`src/rtl/rnd_byte_packer.sv`:
```
`default_nettype none
// ============================================================================
//  Module   : rnd_byte_packer
//  Purpose  : Packs the 2-bit raw output of the randomizer core into bytes
//             and buffers them in a small show-ahead FIFO, presented to the
//             consumer through a valid/ready handshake. A completed byte that
//             finds the FIFO full (and not draining) is dropped and flags the
//             sticky overflow bit.
//  Config   : RND_PACKER_DEBIAS_EN - when defined, every accepted pair passes
//             through a von Neumann extractor (10 -> 1, 01 -> 0, 00/11
//             discarded) and a byte is formed from 8 yielded bits. When
//             undefined, 4 raw pairs form one byte.
//  Ports    : i_clk      - clock, rising edge
//             i_reset    - synchronous active-high reset
//             i_en       - sample qualifier for i_r
//             i_r[1:0]   - raw random pair
//             i_ready    - consumer ready
//             o_data[7:0]- FIFO head byte (8'h00 when empty)
//             o_valid    - FIFO non-empty
//             o_overflow - sticky byte-dropped flag
//             o_level    - FIFO occupancy, 0..FIFO_DEPTH
//  Revision : 1.0 - initial release
// ============================================================================
module rnd_byte_packer #(
    parameter int FIFO_DEPTH = 4
) (
    input  logic                          i_clk,
    input  logic                          i_reset,
    input  logic                          i_en,
    input  logic [1:0]                    i_r,
    input  logic                          i_ready,
    output logic [7:0]                    o_data,
    output logic                          o_valid,
    output logic                          o_overflow,
    output logic [$clog2(FIFO_DEPTH):0]   o_level
);

    localparam int c_PTR_W = $clog2(FIFO_DEPTH);
    localparam int c_LVL_W = c_PTR_W + 1;
    localparam logic [c_LVL_W-1:0] c_FULL_LVL = c_LVL_W'(FIFO_DEPTH);

    // ------------------------------------------------------------------
    // Packer
    // ------------------------------------------------------------------
`ifdef RND_PACKER_DEBIAS_EN
    // 8 yielded bits per byte; the 7 earlier bits are held in r_sh.
    localparam int c_CNT_W = 3;
    localparam int c_SH_W  = 7;
`else
    // 4 pairs per byte; the 3 earlier pairs are held in r_sh.
    localparam int c_CNT_W = 2;
    localparam int c_SH_W  = 6;
`endif

    logic [c_CNT_W-1:0] r_cnt;
    logic [c_SH_W-1:0]  r_sh;
    logic               w_sample;
    logic [c_SH_W-1:0]  w_sh_next;
    logic [7:0]         w_byte;
    logic               w_push;

`ifdef RND_PACKER_DEBIAS_EN
    // Unequal pair yields its MSB as the bit: 10 -> 1, 01 -> 0.
    assign w_sample  = i_en && (i_r[1] ^ i_r[0]);
    assign w_sh_next = {r_sh[c_SH_W-2:0], i_r[1]};
    assign w_byte    = {r_sh, i_r[1]};
`else
    assign w_sample  = i_en;
    assign w_sh_next = {r_sh[c_SH_W-3:0], i_r};
    assign w_byte    = {r_sh, i_r};
`endif

    // Counter at its all-ones value means this sample completes the byte.
    assign w_push = w_sample && (r_cnt == {c_CNT_W{1'b1}});

    always_ff @(posedge i_clk) begin
        if (i_reset) begin
            r_cnt <= '0;
            r_sh  <= '0;
        end else if (w_sample) begin
            // Counter wraps naturally whether or not the push is accepted.
            r_cnt <= r_cnt + c_CNT_W'(1);
            r_sh  <= w_sh_next;
        end
    end

    // ------------------------------------------------------------------
    // Show-ahead FIFO
    // ------------------------------------------------------------------
    logic [7:0]         r_mem [FIFO_DEPTH];
    logic [c_PTR_W-1:0] r_wr_ptr;
    logic [c_PTR_W-1:0] r_rd_ptr;
    logic [c_LVL_W-1:0] r_level;
    logic               r_overflow;

    logic               w_full;
    logic               w_empty;
    logic               w_pop;
    logic               w_push_ok;

    assign w_full    = (r_level == c_FULL_LVL);
    assign w_empty   = (r_level == '0);
    assign w_pop     = !w_empty && i_ready;
    // A push into a full FIFO still fits when the head leaves this cycle.
    assign w_push_ok = w_push && (!w_full || w_pop);

    always_ff @(posedge i_clk) begin
        if (i_reset) begin
            r_wr_ptr   <= '0;
            r_rd_ptr   <= '0;
            r_level    <= '0;
            r_overflow <= 1'b0;
        end else begin
            if (w_push_ok) begin
                r_wr_ptr <= r_wr_ptr + c_PTR_W'(1);
            end
            if (w_pop) begin
                r_rd_ptr <= r_rd_ptr + c_PTR_W'(1);
            end
            if (w_push_ok && !w_pop) begin
                r_level <= r_level + c_LVL_W'(1);
            end else if (w_pop && !w_push_ok) begin
                r_level <= r_level - c_LVL_W'(1);
            end
            if (w_push && !w_push_ok) begin
                r_overflow <= 1'b1;
            end
        end
    end

    // Storage needs no reset: the pointers and level define what is valid.
    always_ff @(posedge i_clk) begin
        if (!i_reset && w_push_ok) begin
            r_mem[r_wr_ptr] <= w_byte;
        end
    end

    assign o_valid    = !w_empty;
    assign o_data     = w_empty ? 8'h00 : r_mem[r_rd_ptr];
    assign o_overflow = r_overflow;
    assign o_level    = r_level;

endmodule
`default_nettype wire

```
`config.mk`:
```
export PLATFORM = asap7
export DESIGN_NAME = rnd_byte_packer
export DESIGN_NICKNAME = d
export VERILOG_FILES = /design/src/rtl/rnd_byte_packer.sv
export SDC_FILE = /design/constraint.sdc
export NUM_CORES = 1
export LEC_CHECK = 0
export BUFFER_PORTS_ARGS = -buffer_cell BUFx2_ASAP7_75t_R
export CAP_MARGIN = 20
export CORE_MARGIN = 3
export CORE_UTILIZATION = 55
export CORNER = TC
export DETAILED_ROUTE_END_ITERATION = 10
export PLACE_DENSITY = 0.84
export SYNTH_ARGS = -nofsm -noshare
export SYNTH_HDL_FRONTEND = slang
export SYNTH_SLANG_ARGS = --single-unit
```
`constraint.sdc`:
```
# times in ps, capacitances in fF
create_clock -name i_clk -period 800 [get_ports i_clk]
set_clock_uncertainty 15 [all_clocks]
set_input_delay 160 -clock i_clk [delete_from_list [all_inputs] [get_ports i_clk]]
set_output_delay 160 -clock i_clk [all_outputs]
set_load 5 [all_outputs]
```
== Word level (Yosys, flattened, before mapping) ==
Memories as Yosys holds them, arrays and structs flattened. A register that Yosys moved wholly into a read port is not among the register bits.
Cells that the tools add are included.
Operators by class
  $add $sub $neg: 5
  eq/ne operators: 2
  muxes and demuxes: 7
  reduce and logical (&&, ||, !) cells: 15
Operators with widths (number)
  8-bit 2-to-1 mux: 1
  1-bit logical AND: 7
  2-bit by 1-bit adder with 2-bit output, second input constant: 3
  3-bit 2-to-1 mux: 2
  1-bit zero test: 5
  2-bit 2-to-1 mux: 2
  3-bit by 1-bit adder with 3-bit output, second input constant: 1
  3-bit == test, second input constant: 1
  3-bit zero test: 1
  3-bit by 1-bit subtractor with 3-bit output, second input constant: 1
  2-bit == test, second input constant: 1
  1-bit 2-to-1 mux: 2
  2-bit nonzero test: 1
  1-bit logical OR: 1
Storage, ports and cells
  output and inout bits: 13
  flip-flop bits (word level): 16
  input bits: 6
  memory bits (writable): 32
  memories kept: 1
Memory list
  r_mem: words 4, bits a word 8, rd ports 1, clocked after memory_dff 1, write ports 1, line 90  | logic [7:0] r_mem [FIFO_DEPTH];

== Depth between registers and ports, before layout ==
Gate-level depths: netlist of run 1.
  word-level depth: 9
  mapped depth: 7
  mapped depth without buffers: 5

== Least setup slack after synthesis of run 1 ==
Ideal clock, no wire load.
  path kind: register -> output
  from: reg (tool-made name)
  to: out o_data[0]
  path buffers: 1
  data arrival time: 187.9 ps
  stages on the path, launching flop included: 5
  path slack: 437.1 ps
  path through: DFFHQNx1 -> BUFx2 -> NAND2x1 -> OA211x2 -> OA21x2
RTL lines
  to (decl): line 32  | output logic [7:0] o_data,

==> results by group, run 1 <==
Status
  – Status: finished clean

Clock tree
  – Resized Gates After CTS: 0
  – Setup bufs post-CTS: 0
  – Clock Latency Late Sink: between 50 and 60 ps
  – Max H-tree Level: 2
  – CTS Hold Bufs: 0
  – Clk pin slew, worst setup/hold paths: roughly 44 ps
  – CTS tree: built
  – Clk buf depth: 2
  – Sink Count: 50
  – Clk Tree Root Cell: BUFx2
  – Total CTS buffers: 5

Critical path
  – Critical path class: flop to output pin
  – Worst Path Arrival: 347 ps
  – Required time worst endpoint: 625 ps
  – Worst reg2reg startpoint: o_level[1]
  – R2r setup slk: just under 500 ps
  – Worst-path cell chain: NAND2x1 -> OA211x2 -> OA21x2 -> BUFx2
  – CP Max Fanout: 32
  – FF-to-FF End: r_mem[2][7]
  – Worst path max stage delay: between 150 and 200 ps
  – Worst Setup End Kind: output pin
  – CP delay by family, top: flip-flops
  – Element type at the critical path start: flop
  – Slowest-stage cell, CP: DFFHQNx1
  – Reg2reg path depth: 5
  – CP Buf/Inv Count: 1

Global routing
  – Largest net degree at the start of global routing: 33
  – GR Layer Usage M3: 6.70%
  – Busiest layer in global routing: M2
  – GRT Overall Usage: 3.50%
  – M2 Use GR: 7.65%
  – GR Util M4: approximately 1.6%
  – Vias in the first global route: 1910
  – Gr ovfl total: 0
  – First-pass GRT wire length: 898 um

Synth
  – Syn_area_per_cell: 0.134 um^2
  – Main area contributors after synthesis: DFFHQNx1 42%, NAND2x1 9.8%, OA211x2 7.3%
  – Synth Register Bits: 50
  – Synth Cell Area: 35.0 um^2
  – Yosys warns: 1
  – Seq/Total Area, Yosys: 41.7%
  – Adder and majority gate portion of the synthesized area: 0%
  – XOR/XNOR share of the synthesized area: under 10%
  – Syn nets: 267
  – Synthesized instance count: about 260
  – Largest family of logic cells by synthesized area: simple AND/OR/NAND/NOR gates
  – Post-synth top area share: 41.7%
  – Post-synthesis compound-gate area fraction: 21.5%
  – Simple-gate share of the synthesized area: 26.0%
  – Post-synth cell types: 28
  – Synth area leader: DFFHQNx1

Route
  – Routed Antenna Nets: 0
  – DRT Pass-1 Iters: 3
  – WL final: roughly 550 um
  – Post-route DRC: 0
  – 1st-iter DRT viols: 59
  – Drt wl/cell: 1.66 um
  – Via density: 6.36
  – DR vias: 2091

Hold path
  – Worst Hold Path Cells: 1
  – Startpoint of the worst hold path: r_mem[1][5]
  – Worst hold path type: flop to flop
  – Hold Path End: r_mem[1][5]

Job
  – Max-cap violation count: 0

STA
  – WHS: 37.6 ps
  – Fin. Hold Viols: 0
  – Final WS setup: 278 ps
  – Max frequency: 1.92 GHz
  – Final setup fails: 0
  – Number of max-slew violations in the final report: 0
  – Post-Route Setup TNS: 0 ps
  – Rel. slew slack: 19.2%
  – Final period util: about 65%
  – Slew @ Worst Pin: 259 ps
  – Minimum period implied by the final worst setup slack: 522 ps
  – RSZ-0062 raised after global routing: no

Floorplan
  – Rows: 28
  – Horiz. Die Dim: 14.0 um
  – Number of I/O pins: 19
  – Initial core utilization: 58.3%
  – Die height: 14.0 um
  – Die footprint: between 150 and 200 um^2
  – Core area: 60.0 um^2

Cells and area
  – Most frequent cells in the layout: 50 x DFFHQNx1, 39 x NAND2x1, 27 x INVx1
  – NumNets Final: 278
  – Commonest non-fill, non-tap cell in the layout: DFFHQNx1
  – Fraction of layout cells with a size suffix above 1: 41.0%
  – Synthesis-to-layout area growth: 5.79%
  – Final core utilization: 61.7%
  – # diodes: 0

Power and ir drop
  – Cell-internal power: 0.000102 W
  – Max VDD drop: approximately 940 uV
  – Net Sw Frac: 26.0%
  – P_sw: 0.0000357 W
  – Seq pwr share: 62.9%
  – Gate power share: 13.8%
  – Leak: roughly 36 nW
  – Power Dens Cells: 3720 nW/um^2
  – Power, Total: 0.000138 W
  – Clock power share: about a quarter

Placement
  – IO Port Bufs: 18
  – Dpl ws: 351 ps
  – Post-DP HPWL: 408 um
  – RePlAce Congestion: 0.505
per-stage QoR:
stage	std cells	instance area, um^2
floorplan	261	35.0
global placement	321	36.4
detailed placement	321	36.4
CTS	329	37.0
global route	329	37.0
finish	329	37.0
worst max-delay path by stage:
| stage | cells past startpoint | end | slack (ps) | startpoint |
|---|---|---|---|---|
| after detailed placement | 4 | o_data[1] | 351 | flop |
| after CTS | 4 | o_data[1] | 280 | flop |
| after floorplan | 4 | o_data[0] | 437 | flop |
| after global routing | 4 | o_data[2] | 260 | flop |
| after global placement | 4 | o_data[2] | 352 | flop |
| final | 4 | o_data[0] | 278 | flop |
synth_stat cells, drive strengths merged:
master  number
OR3          5
OA211       22
AND4         5
OR5          2
OR4          4
DFFHQN      50
BUF         14
AND2        24
AND3         3
NAND3        1
NOR3         1
OAI21        1
NOR2         6
XNOR2        5
AND5         2
INV         30
OA21        25
AOI21       13
AO21         9
NAND2       39
layer usage:
layer	share of wire, %	wire (um)
M6	0	0
M4	6.8	37
M2	42	228
M5	3.1	17
M3	48	261
M7	0	0
cell families (layout without fill, tap and decap cells):
| logic type | count (synthesis) | after routing |
|---|---|---|
| simple gates | 92 | 92 |
| xor+xnor | 5 | 5 |
| compound gates | 70 | 70 |
| buf+inv | 44 | 56 |
| flops | 50 | 50 |
registers in the layout, summed over array words and instances (netlist names), named ones only:
name and cells:
r_wr_ptr 2, o_overflow 1, r_cnt 2, r_sh 6, o_level 3, r_rd_ptr 2, r_mem 32
power groups by stage:
stage | Sequential (W) | Combinational [W] | Clock [W]
after floorplan | 0.0000889 | 0.0000174 | 0
after global placement | 0.0000900 | 0.0000188 | 0
after detailed placement | 0.0000900 | 0.0000190 | 0
after CTS | 0.0000866 | 0.0000191 | 0.0000325
after global routing | 0.0000869 | 0.0000199 | 0.0000348
final | 0.0000865 | 0.0000189 | 0.0000322
cell type report:
type	count	area, um^2
Clock buffer	7	0.510
Clock inverter	1	0.0729
Fill cell	324	23.0
Inverter	30	1.47
Multi-Input combinational cell	167	17.4
Sequential cell	50	14.6
Tap cell	56	1.63
Timing Repair Buffer	18	1.31
Power figures use the tool's default switching activity.
==> run 2: changes to the inputs <==
--- a/config.mk
+++ b/config.mk
@@ -5,13 +5,14 @@
 export SDC_FILE = /design/constraint.sdc
 export NUM_CORES = 1
 export LEC_CHECK = 0
+export ABC_AREA = 1
 export BUFFER_PORTS_ARGS = -buffer_cell BUFx2_ASAP7_75t_R
 export CAP_MARGIN = 20
 export CORE_MARGIN = 3
-export CORE_UTILIZATION = 55
+export CORE_UTILIZATION = 54
 export CORNER = TC
 export DETAILED_ROUTE_END_ITERATION = 10
-export PLACE_DENSITY = 0.84
+export PLACE_DENSITY = 0.85
 export SYNTH_ARGS = -nofsm -noshare
 export SYNTH_HDL_FRONTEND = slang
 export SYNTH_SLANG_ARGS = --single-unit
==> constraint.sdc (replaced) <==
# times in ps, capacitances in fF
create_clock -name i_clk -period 420 [get_ports i_clk]
set_clock_uncertainty 15 [all_clocks]
set_input_delay 84 -clock i_clk [delete_from_list [all_inputs] [get_ports i_clk]]
set_output_delay 84 -clock i_clk [all_outputs]
set_load 5 [all_outputs]
==> results by group, run 2 <==
Status
  – Status: finished clean

Clock tree
  – Resized Gates After CTS: 0
  – CTS Hold Bufs: 0
  – Sink Count: 50
  – Clk Tree Root Cell: BUFx2
  – Clk buf depth: 2
  – Total CTS buffers: 5
  – Max H-tree Level: 2
  – Clk pin slew, worst setup/hold paths: 46 ps
  – Setup bufs post-CTS: 0
  – Clock Latency Late Sink: 59 ps
  – CTS tree: built

Power and ir drop
  – Leak: between 30 and 40 nW
  – Power Dens Cells: ~11000 nW/um^2
  – Max VDD drop: 2030 uV

Global routing
  – Largest net degree at the start of global routing: 23
  – Gr ovfl total: 0
  – M2 Use GR: 9.06%
  – GRT Overall Usage: under 10%
  – GR Util M4: under 10%
  – First-pass GRT wire length: between 1000 and 1500 um
  – Vias in the first global route: between 2000 and 2500
  – Busiest layer in global routing: M2
  – GR Layer Usage M3: under 10%

STA
  – Final period util: 95.2%
  – WHS: around 32 ps
  – Post-Route Setup TNS: 0 ps
  – Number of max-slew violations in the final report: 0
  – Max frequency: 2.50 GHz
  – Fin. Hold Viols: 0
  – Minimum period implied by the final worst setup slack: 400 ps
  – Final setup fails: 0
  – Rel. slew slack: 64.5%
  – RSZ-0062 raised after global routing: no
  – Slew @ Worst Pin: 114 ps

Route
  – M4 wire len: about 69 um
  – Routed Antenna Nets: 0
  – WL final: between 600 and 700 um
  – DR WL M3: 328 um
  – DR vias: approximately 2500
  – 1st-iter DRT viols: 116
  – Via density: ~6.9
  – Drt wl/cell: 1.86 um
  – M2 WL: about 250 um
  – Post-route DRC: 0
  – DRT Pass-1 Iters: 3

Floorplan
  – Core area: 64.3 um^2
  – Initial core utilization: a little under three fifths
  – Horiz. Die Dim: 14.2 um
  – Rows: 29
  – Die height: 14.2 um
  – Number of I/O pins: 19
  – Die footprint: 203 um^2

Synth
  – Most common flop cell mapped by yosys: DFFHQNx1
  – Simple-gate share of the synthesized area: 26.5%
  – Post-synth top area share: 39.7%
  – Adder and majority gate portion of the synthesized area: 0%
  – Synthesized instance count: 285
  – Synth Cell Area: approximately 37 um^2
  – Yosys warns: 1
  – Top-count cell post-synth: DFFHQNx1
  – Syn_area_per_cell: 0.129 um^2
  – Post-synth ARST share: 0%
  – Synth area leader: DFFHQNx1
  – XOR/XNOR share of the synthesized area: 0%
  – Syn nets: 291
  – Seq/Total Area, Yosys: between 30% and 40%
  – Synth Register Bits: 50
  – Main area contributors after synthesis: DFFHQNx1 40%, AO21x1 11%, OA21x2 8.3%
  – Largest family of logic cells by synthesized area: simple AND/OR/NAND/NOR gates
  – Post-synth cell types: 24
  – Synth top cells by count: 50 x DFFHQNx1, 47 x AO21x1, 30 x OA21x2, 27 x NOR2x1, 24 x AND4x1
  – Post-synthesis compound-gate area fraction: 26.5%

Placement
  – IO Port Bufs: 18
  – Post-DP HPWL: 501 um
  – RePlAce Congestion: ~0.55

Critical path
  – Worst Setup End Kind: output pin
  – Element type at the critical path start: flop
  – Crit path top cell by count: AO21x1
  – Slowest-stage cell, CP: DFFHQNx1
  – Worst path max stage delay: 90 ps
  – Worst-path cell chain: INVx1 -> AO21x1 -> AO21x1 -> AOI21x1 -> BUFx2
  – Worst Path Arrival: approximately 300 ps
  – CP Max Fanout: 9
  – Critical path class: flop to output pin
  – Required time worst endpoint: 321 ps

Cells and area
  – Fraction of layout cells with a size suffix above 1: between 20% and 30%
  – Max reg flops: 32
  – Synthesis-to-layout area growth: 7.71%
  – FF/Latch Area: 14.6 um^2
  – Filler instances: approximately 330
  – Most frequent cells in the layout: 50 x DFFHQNx1, 47 x AO21x1, 30 x OA21x2
  – Top reg by flops: r_mem
  – NumNets Final: 305
  – # diodes: 0
  – Commonest non-fill, non-tap cell in the layout: DFFHQNx1
  – Multi-input logic area: 19.5 um^2

Job
  – Max-cap violation count: 0

Hold path
  – Worst hold path type: input port to flop
## run 2: changes by cell type in the layout (fill, tap and decap cells not counted), moves of 5 or more
cell and change:
NOR2x1 +21, OR3x1 +5, OA21x2 +5, AO21x1 +38, NOR2x2 +8, INVx1 -7, AND4x1 +21, XNOR2x2 -5
NAND2x1 -25, AND2x2 -22, OA211x2 -22
## run 2: through the flow
step                setup slack, ps  total power, W  cells  util [%]  area (um^2)
finish                         20.0        0.000440    358      61.5         39.5
global route                   7.10        0.000456    358      61.5         39.5
CTS                            16.7        0.000444    358      61.5         39.5
detailed placement             71.5        0.000383    350      60.2         38.7
global placement               76.4        0.000381    350      60.2         38.7
floorplan                       115        0.000341    285         -         36.7
## run 2: critical path: cells and delay by family (launching register included)
kind | cells | cell delay (ps)
compound gates | 3 | 71
buf+inv | 2 | 80
flops | 1 | 90
## run 2: kinds of logic (layout without fill, tap and decap cells)
kind of cell           after synthesis  in the layout
AOI/OAI and AO/OA                   99             99
and+or+nand+nor                     96             96
DFF                                 50             50
buffers and inverters               40             55
## run 2: path summary, 6_finish.rpt
| kind | slack (ps) | cells past startpoint | startpoint | endpoint |
|---|---|---|---|---|
| worst max-delay path | 20 | 5 | flop | o_data[0] |
| worst min-delay path | 32 | 2 | i_reset | o_level[0] |
| worst max register to register | 106 | 8 | o_level[0] | r_mem[3][0] |
| worst min register to register | 46 | 1 | r_sh[0] | r_sh[2] |
## run 2: area by class of cell
type	instances	area share, %
sequential	50	36.9
inverter	26	3.39
timing repair buffer	21	3.98
clock buffer	6	1.22
tap	58	4.28
multi-input combinational	195	49.3
clock inverter	2	0.996
## run 2: report_power, final
part           switching (W)  total [W]  internal, W
Combinational       0.000125   0.000193    0.0000681
Clock              0.0000476  0.0000670    0.0000194
Sequential         0.0000140   0.000180     0.000165
## run 2: layer usage
layer | up-vias | part of all wire, %
M3 | 141 | 49
M6 | 0 | 0
M2 | 1295 | 38
M1 | 1005 | -
M5 | 0 | 2.1
M7 | - | 0
M4 | 16 | 10
